### src/rtl/md_result_collector.sv
// Serial-to-parallel sign-magnitude collector for the multiply/divide result stream.
// Optional divide rounding with a guard bit: define MD_ROUND_EN.
module md_result_collector #(
  parameter int WIDTH = 26
) (
  input  logic             clk,
  input  logic             rst,
  input  logic             start,
  input  logic             op_div,
  input  logic             sign_in,
  input  logic             bit_in,
  input  logic             bit_valid,
  input  logic             abort,
  output logic             busy,
  output logic [WIDTH-1:0] result,
  output logic             result_valid,
  input  logic             result_ready,
  output logic             overflow
);

  localparam int MAG = WIDTH - 1;
  localparam int CW  = $clog2(WIDTH + 1);

  localparam logic [1:0] IDLE    = 2'd0;
  localparam logic [1:0] COLLECT = 2'd1;
  localparam logic [1:0] HOLD    = 2'd2;

  logic [1:0]     state;
  logic [MAG-1:0] shreg;
  logic [CW-1:0]  cnt;
  logic [CW-1:0]  last_cnt;
  logic           div_q;
  logic           sign_q;
  logic [MAG-1:0] mag_final;
  logic           ovf_final;
  logic           accept;
  logic           done;
  logic           go;

  assign busy   = (state == COLLECT);
  assign accept = (state == COLLECT) && bit_valid && !abort;
  // abort outranks start; a start in HOLD only counts when the result is taken
  assign go     = start && !abort &&
                  ((state == IDLE) || ((state == HOLD) && result_ready));

`ifdef MD_ROUND_EN
  assign last_cnt = div_q ? CW'(MAG) : CW'(MAG - 1);
`else
  assign last_cnt = CW'(MAG - 1);
`endif

  assign done = accept && (cnt == last_cnt);

  always_comb begin
    mag_final = {bit_in, shreg[MAG-1:1]};
    ovf_final = 1'b0;
    if (div_q) begin
`ifdef MD_ROUND_EN
      // bit_in is the guard bit here; it rounds the magnitude but is not stored
      if (!bit_in) begin
        mag_final = shreg;
      end else if (&shreg) begin
        mag_final = shreg;
        ovf_final = 1'b1;
      end else begin
        mag_final = shreg + {{(MAG-1){1'b0}}, 1'b1};
      end
`else
      mag_final = {shreg[MAG-2:0], bit_in};
`endif
    end
  end

`ifdef MD_ROUND_EN
  logic ovf_q;
  assign overflow = ovf_q;
`else
  assign overflow = 1'b0;
`endif

  always_ff @(posedge clk) begin
    if (rst) begin
      state        <= IDLE;
      shreg        <= '0;
      cnt          <= '0;
      div_q        <= 1'b0;
      sign_q       <= 1'b0;
      result       <= '0;
      result_valid <= 1'b0;
`ifdef MD_ROUND_EN
      ovf_q        <= 1'b0;
`endif
    end else begin
      case (state)
        IDLE: begin
          if (go) begin
            state  <= COLLECT;
            div_q  <= op_div;
            sign_q <= sign_in;
            shreg  <= '0;
            cnt    <= '0;
          end
        end
        COLLECT: begin
          if (abort) begin
            state <= IDLE;
          end else if (accept) begin
            cnt <= cnt + CW'(1);
            if (div_q) shreg <= {shreg[MAG-2:0], bit_in};
            else       shreg <= {bit_in, shreg[MAG-1:1]};
            if (done) begin
              state        <= HOLD;
              result       <= {sign_q, mag_final};
              result_valid <= 1'b1;
`ifdef MD_ROUND_EN
              ovf_q        <= ovf_final;
`endif
            end
          end
        end
        HOLD: begin
          if (result_ready) begin
            result_valid <= 1'b0;
            if (go) begin
              state  <= COLLECT;
              div_q  <= op_div;
              sign_q <= sign_in;
              shreg  <= '0;
              cnt    <= '0;
            end else begin
              state <= IDLE;
            end
          end
        end
        default: state <= IDLE;
      endcase
    end
  end

`ifndef MD_ROUND_EN
  logic unused_ovf;
  assign unused_ovf = ovf_final;
`endif

endmodule

### config.mk
export PLATFORM = ihp-sg13g2
export DESIGN_NAME = md_result_collector
export DESIGN_NICKNAME = d
export VERILOG_FILES = /design/src/rtl/md_result_collector.sv
export SDC_FILE = /design/constraint.sdc
export NUM_CORES = 1
export LEC_CHECK = 0
export BUFFER_PORTS_ARGS = -buffer_cell sg13g2_buf_2
export CAP_MARGIN = 10
export CORE_MARGIN = 17
export CORE_UTILIZATION = 49
export DETAILED_ROUTE_END_ITERATION = 10
export PLACE_DENSITY_LB_ADDON = 0.25
export SLEW_MARGIN = 5
export SYNTH_ARGS = -nofsm -noshare
export SYNTH_HDL_FRONTEND = slang
export SYNTH_SLANG_ARGS = --single-unit
### constraint.sdc
create_clock -name clk -period 3.3 [get_ports clk]
set_input_delay 0.165 -clock clk [delete_from_list [all_inputs] [get_ports clk]]
set_output_delay 0.165 -clock clk [all_outputs]
set_load 0.01 [all_outputs]
# After elaboration in Yosys (flattened, before gate mapping)
# Cells that the tools add are included.
dict set report totals {
  output_inout_bits 29
  elab_cells 65
  register_bits 61
  inputBits 9
}
dict set report classes {
  bitwise 1
  eq_ne 10
  reduce_logical 17
  add_sub_neg 1
  muxes 29
}
# op count
set ops {}
lappend ops {{$mux W25} 5}
lappend ops {{$pmux W25 S3} 1}
lappend ops {{$mux W5} 4}
lappend ops {{$pmux W5 S3} 1}
lappend ops {{$reduce_and A4 Y1} 3}
lappend ops {{$mux W2} 5}
lappend ops {{$mux W1} 9}
lappend ops {{$logic_and A1 B1 Y1} 6}
lappend ops {{$ne A2 B2 Y1 const B} 3}
lappend ops {{$ne A3 B2 Y1 const B} 2}
lappend ops {{$pmux W1 S2} 3}
lappend ops {{$pmux W2 S3} 1}
lappend ops {{$add A5 B1 Y5 const B} 1}
lappend ops {{$eq A5 B5 Y1 const B} 1}
lappend ops {{$reduce_and A5 Y1} 1}
lappend ops {{$ne A2 B1 Y1 const B} 2}
lappend ops {{$reduce_bool A2 Y1} 2}
lappend ops {{$reduce_bool A3 Y1} 1}
lappend ops {{$eq A2 B1 Y1 const B} 1}
lappend ops {{$eq A2 B2 Y1 const B} 1}
lappend ops {{$logic_not A2 Y1} 1}
lappend ops {{$reduce_and A2 Y1} 1}
lappend ops {{$logic_not A1 Y1} 1}
lappend ops {{$logic_or A1 B1 Y1} 1}
lappend ops {{$not A1 Y1} 1}

# Longest topological paths before layout
# Gate-level depths: netlist of run 1.
dict set report depth {
  word_depth 8
  depth_mapped 8
  depth_no_buf 5
}

# Worst setup path before layout of run 1
# Ideal clock, no wire load.
dict set report synth_timing {
  path_kind {reg2reg}
  from {register state[1]}
  to {register result[2]}
  arrival_ns 0.922
  period_less_slack_ns 1.050
  n_path_buf 2
  setup_time_ns 0.128
  required_time_ns 3.172
  path_stages_with_launch 8
  setup_slack_ns 2.250
  cell_sequence {dfrbpq_1 -> nand2b_2 -> nor3_2 -> and3_1 -> buf_8 -> buf_16 -> nor2_2 -> nor3_2}
}
dict set report synth_between {
  elab_chain_cells 5
}
# element line_no
set synth_lines {}
lappend synth_lines {{start: declaration} 28} ;# logic [1:0] state;
lappend synth_lines {{start signal: assignment} 83} ;# state <= IDLE;
lappend synth_lines {{start signal: assignment} 97} ;# state <= COLLECT;
lappend synth_lines {{start signal: assignment} 106} ;# state <= IDLE;
lappend synth_lines {{$eq A2 B1 Y1 *} {41, 94}}
lappend synth_lines {{$logic_and A1 B1 Y1 (2 in series)} 41} ;# assign accept = (state == COLLECT) && bit_valid && !abort;
lappend synth_lines {{$logic_and A1 B1 Y1} 52} ;# assign done = accept && (cnt == last_cnt);
lappend synth_lines {{$reduce_and A4 Y1 (no source line) *} n/a}
lappend synth_lines {{end signal: assignment} 113} ;# result <= {sign_q, mag_final};
lappend synth_lines {{end: declaration} 15} ;# output logic [WIDTH-1:0] result,
# Every way passes the cells marked *; elsewhere a longest branch is shown, timed or not.
# A chain may end at the register's enable or synchronous reset.

# Worst setup path in the final report of run 1
dict set report layout_timing {
  from {register state[1]}
  to {register result[5]}
}
# Same word-level chain as after synthesis.

==> impl_metrics.ini, run 1 <==
[sta]
fmax_mhz = 590.6
clock_skew_ps = 8.134
slew_violations = 0
hold_violations = 0
relSlewSlack = 0.8807
rsz0062_at_grt = no
fin_ws_ps = 1607
whs_ps = 87.45
fin_setup_tns_ps = 0
setup_viol = 0
drv_fanout = 1
fin_crit_sh = 0.5131
fin_crit_ps = 1693
worst_pin_slew_ps = 299.1

[place]
dp_hpwl_um = 7249
place_area_um2 = 6510
pre_cts_slack_ps = 1594
placedCellCount = 430
gp_congestion = 0.4595
port-buffer-count = 36

[yosys]
synthCells = 329
synth_comb_area_leader = simple AND/OR/NAND/NOR gates
synthTopCellsByCount = dfrbpq_1, a21oi_1, nand2_1
synth.largest_area_cell = dfrbpq_1
synth_xor_area_frac = 0
yosysWarnings = 1
synthSimpleGateAreaFrac = 0.2633
syn_area_um2 = 5884
yosysSeqAreaShare = 0.5079
synth-compound-area-share = 0.07985
synth_most_common_cell = dfrbpq_1
avgSynthCellArea_um2 = 17.88
netlist-cell-type-count = 31
synthMuxAreaShare = 0.08017
synth_flop_cell = dfrbpq_1
synth_top_area_frac = 0.5079
ys_ff_latch = 61
synthTopCellsByArea = dfrbpq_1, mux2_1, a21oi_1, nor3_2, nor2_2

[finish]
synthToLayoutAreaGrowth_pct = 18.41
multiInputGateArea_um2 = 2491
fin_nets = 461
fin_cells = 453
fillers = 603
final_core_util = 0.6042
finish.instance_area_um2 = 6967
diodes = 0
final_layout_size_suffix_gt1_frac = 0.2296
seq_area_um2 = 2988

[worst_setup_path]
path_class = flip-flop to flip-flop
cp_slowest_stage_delay_ps = 280
worstSetupStartpointType = flip-flop
crit_arrival_ps = 1900
required_ps = 3500
cp_slowest_cell = buf_1
cp-end-kind = flip-flop
path_max_fanout = 8
crit_chain = nand2b_2 > nor3_2 > and3_1 > buf_1 > buf_1 > nor2_2 > nor3_2

[routing]
dr.pass1.iters = 4
ant_nets = 0
wl_per_cell_um = 21.59
wirelength_um = 9781
viasPerCell = 5.614
drc = 0
drt-initial-drc-count = 131
vias = 2543

[grt]
grt_pass1_wl_um = 16340
grt_util_metal4 = 0.0002271
grt_usage = 0.07125
top_usage_layer = Metal2
gr-usage-metal2 = 0.1865
grt_max_degree = 17
first_global_vias = 2689
use_metal3 = 0.1074
gr-total-overflow = 0
antenna_found_initial = 0

[die]
tap_cells = 0
start_util = 0.5102
design.core.area_um2 = 11530
ioPinCount = 38
num_rows = 28
die_w_um = 143.6
dieArea_um2 = 20620
die_h_um = 143.6

[clock_tree]
numCtsBuffers = 17
clock-sinks = 61
clk_latency_ps = 340
tritoncts = built
htree_levels = 4
cts-root-buf = buf_4
clk_pin_slew_ps = 30
cts_max_path_buffers = 2
ctsResizeCount = 0

[outcome]
status = complete, but fails checks
failed_checks = fanout limit

[power]
p_comb_frac = 0.040
p_sw_frac = 0.1578
seq_power_share = 0.608
powerDensity_nw_per_um2 = 237.3
power.internal_mw = 1.392
p_total_mw = 1.653
leakagePower_nw = 321.7
p_clk_frac = 0.352
irDropWorstVdd_v = 0.002521
p_switching_uw = 260.9

[flow_run]
maxCapViolCount = 0

[min_path]
min_path_type = input port to flip-flop
-- power groups by stage --
stage | Sequential, mW | Clock [mW] | Combinational [mW]
global route | 1.00 | 0.631 | 0.0740
floorplan | 1.01 | 0 | 0.0517
finish | 1.00 | 0.582 | 0.0665
global placement | 1.01 | 0 | 0.0613
detailed placement | 1.01 | 0 | 0.0617
CTS | 1.00 | 0.591 | 0.0631
-- metal layers --
| layer | wire length [µm] | share of wire | vias up |
|---|---|---|---|
| Metal1 | - | - | 1352 |
| Metal2 | 5515 | 0.56 | 1143 |
| Metal3 | 4099 | 0.42 | 48 |
| Metal5 | 0 | 0 | - |
| Metal4 | 166 | 0.017 | 0 |
-- worst max-delay path: cells and delay by family (launching register included) --
family,cells,cell delay [ps]
buf+inv,2,550
flops,1,230
simple gates,5,780
-- final timing paths --
check | startpoint | slack, ps | end | cells after the start
setup / recovery | state[1] | 1610 | result[5] | 7
setup reg to reg | state[1] | 1610 | result[5] | 7
hold / removal | abort | 90 | cnt[0] | 4
hold reg to reg | sign_q | 300 | result[25] | 2
-- cells in the final DEF (no fill, tap or decap), drive strengths merged --
cell,count
tiehi,61
o21ai,9
tielo,1
nand2,34
nand4,1
and2,1
mux2,26
nor2,56
nor2b,3
nor3,29
dfrbpq,61
and3,2
or2,2
a22oi,3
nand3b,1
a21oi,37
nand2b,3
nand3,26
buf,85
inv,7
nor4,1
a221oi,1
dlygate4sd3,3
-- area by class of cell --
cell class / instances / area share
timing repair buffer: 71 / 0.08724
inverter: 4 / 0.003125
sequential: 61 / 0.4289
tie: 62 / 0.06458
clock buffer: 17 / 0.05625
clock inverter: 3 / 0.002344
multi-input combinational: 235 / 0.3576
-- cell families after synthesis --
kind of cell / Yosys count
buf+inv: 31
simple gates: 159
mux: 26
other cells: 2
flops: 61
compound gates: 50
-- state kept, by name, indices dropped and copies added, names as in the netlist --
| name | flops |
|---|---|
| cnt | 5 |
| div_q | 1 |
| result | 26 |
| result_valid | 1 |
| shreg | 25 |
| sign_q | 1 |
| state | 2 |
-- timing repair --
action,CTS,global route
setup buffers,0,0
hold buffers,1,2
endpoints found under the hold margin,2,2
No activity file was read; power rests on OpenSTA's default activity.
==> inputs of run 2 (changes only) <==
Settings changed: ABC_AREA set to 1.
Clock period 3.3 ns to 1.7 ns, I/O delays scaled along.
==> impl_metrics.ini, run 2 <==
[outcome]
status = complete, but fails checks
failed_checks = fanout limit

[worst_setup_path]
cp-end-kind = flip-flop
crit_chain = inv_1 > nor2_2 > nand3_1 > nand2_2 > buf_1 > buf_1 > o21ai_1 > nor2b_1
path_class = flip-flop to flip-flop
reg2reg_to = shreg[6]
required_ps = 1920
cp.depth = 8
crit_arrival_ps = 1480
path_buf_inv = 3
regToRegStartpoint = state[0]
cp_slowest_cell = dfrbpq_1
r2r_cells = 8
worst-r2r-setup-slack_ps = 440
crit_top_cell = buf_1
path_max_fanout = 8
critPathTopFamily = buffers and inverters
cp_slowest_stage_delay_ps = 200
worstSetupStartpointType = flip-flop

[power]
p_total_mw = 3.379
powerDensity_nw_per_um2 = 493.0
irDropWorstVdd_v = 0.007149
leakagePower_nw = 281.7

[routing]
dr.pass1.iters = 4
wl_per_cell_um = 19.44
drt-initial-drc-count = 169
vias = 2666
viasPerCell = 5.332
ant_nets = 0
wirelength_um = 9718
drc = 0

[place]
gp_congestion = 0.4644
port-buffer-count = 36
dp_hpwl_um = 7433

[sta]
clock_skew_ps = 3.841
fmax_mhz = 796.8
slew_violations = 0
fin_crit_ps = 1255
setup_viol = 0
relSlewSlack = 0.9187
fin_crit_sh = 0.7383
rsz0062_at_grt = no
drv_fanout = 1
fin_setup_tns_ps = 0
worst_pin_slew_ps = 203.7
hold_violations = 0

[yosys]
synth_top_area_frac = 0.5274
synthTopCellsByCount = o21ai_1, dfrbpq_1, nor2_1
synth_xor_area_frac = 0
yosysWarnings = 1
syn_area_um2 = 5666
synth_comb_area_leader = simple AND/OR/NAND/NOR gates
synth-compound-area-share = 0.1313
netlist-cell-type-count = 22
synthMuxAreaShare = 0
synth.largest_area_cell = dfrbpq_1
synth_most_common_cell = o21ai_1
yosysSeqAreaShare = 0.5274
synthTopCellsByArea = dfrbpq_1, o21ai_1, nor2_1, nor2b_1, nand2_1
synthCells = 369
ys_ff_latch = 61
avgSynthCellArea_um2 = 15.36
synth_flop_cell = dfrbpq_1
synthSimpleGateAreaFrac = 0.2632

[grt]
first_global_vias = 2756
top_usage_layer = Metal2
antenna_found_initial = 0
gr-usage-metal2 = 0.1842
grt_usage = 0.07139
grt_max_degree = 17
use_metal3 = 0.1097
gr-total-overflow = 0
grt_util_metal4 = 0
grt_pass1_wl_um = 15940

[clock_tree]
numCtsBuffers = 17
clock-sinks = 61
ctsResizeCount = 0
clk_latency_ps = 330
clk_pin_slew_ps = 30
cts-root-buf = buf_4
htree_levels = 4
tritoncts = built
cts_max_path_buffers = 2

[die]
ioPinCount = 38
design.core.area_um2 = 10920
die_h_um = 141.5
tap_cells = 0
dieArea_um2 = 20030
die_w_um = 141.5
start_util = 0.5187
num_rows = 27

[min_path]
min_to = div_q
hp-start = op_div
min_path_type = input port to flip-flop
hold_path_depth = 3

[finish]
diodes = 0
synthToLayoutAreaGrowth_pct = 20.97
fin_nets = 508
largestRegisters = result (26), shreg (25), cnt (5)
final_common_cell = o21ai_1
largest_reg_flops = 26
layout_common_cells = o21ai_1, dfrbpq_1, tiehi, nor2_1, buf_1
regMostFlops = result
final_layout_size_suffix_gt1_frac = 0.1280

[flow_run]
maxCapViolCount = 0
==> run 2: changes by cell type in the layout (fill, tap and decap cells not counted), moves of 15 or more <==
| cell | delta |
|---|---|
| nand3_1 | -19 |
| nor2_2 | -27 |
| nor2b_1 | +27 |
| mux2_1 | -26 |
| o21ai_1 | +57 |
| nor3_1 | +18 |
| a21oi_1 | -20 |
| nor3_2 | -19 |
| nand2b_1 | +15 |
| nor2_1 | +27 |
==> run 2: through the flow <==
stage | instances | util | setup slack, ps | hold WS [ps] | cell area [µm²]
detailed placement | 476 | 0.5841 | 443.8 | 235.8 | 6381
finish | 500 | 0.6275 | 444.9 | 11.85 | 6855
global placement | 476 | 0.5841 | 467.4 | 233.0 | 6381
global route | 500 | 0.6275 | 292.9 | 6.360 | 6855
floorplan | 429 | - | 786.7 | 224.9 | 6102
CTS | 500 | 0.6275 | 427.2 | 12.62 | 6855
==> run 2: worst max path at each step <==
stage          slack [ps]     start          to
5_1_grt               290  state[0]    shreg[8]
6_report              440  state[0]    shreg[6]
4_1_cts               430  state[0]    shreg[9]
3_3_place_gp          470  state[0]    shreg[6]
2_1_floorplan         790  state[1]  result[17]
3_5_place_dp          440  state[0]    shreg[9]
==> run 2: layout make-up <==
class	instances	area, µm²
fillers	615	4070
flip-flops and latches	61	2988
multi-input cells	261	2235
repair buffers	78	667.7
tie cells	62	450.0
clock buffers	17	391.9
inverters	18	105.2
clock inverters	3	16.33
==> run 2: logic make-up after synthesis <==
kind of cell | count (synthesis)
AO/OA/AOI/OAI | 82
other | 2
AND/OR/NAND/NOR | 179
flip-flops | 61
buffers and inverters | 45
==> run 2: power breakdown <==
group	internal (mW)	switching, mW
Clock	0.713	0.408
Combinational	0.0978	0.134
Sequential	2.00	0.0244
==> run 2: routing by layer <==
layer   share of wire  wire, µm  vias to the layer above
Metal2           0.55      5373                     1179
Metal1              -         -                     1447
Metal5              0         0                        -
Metal4          0.018       173                        0
Metal3           0.43      4171                       40
==> run 2: worst min-delay path, delay by kind of cell <==
kind | cells | cell delay [ps]
buffers and inverters | 1 | 50
AOI/OAI and AO/OA | 2 | 140
==> run 2: timing repair <==
item	CTS	global route
setup buffers	0	0
hold endpoints to repair	4	0
hold buffers	4	0
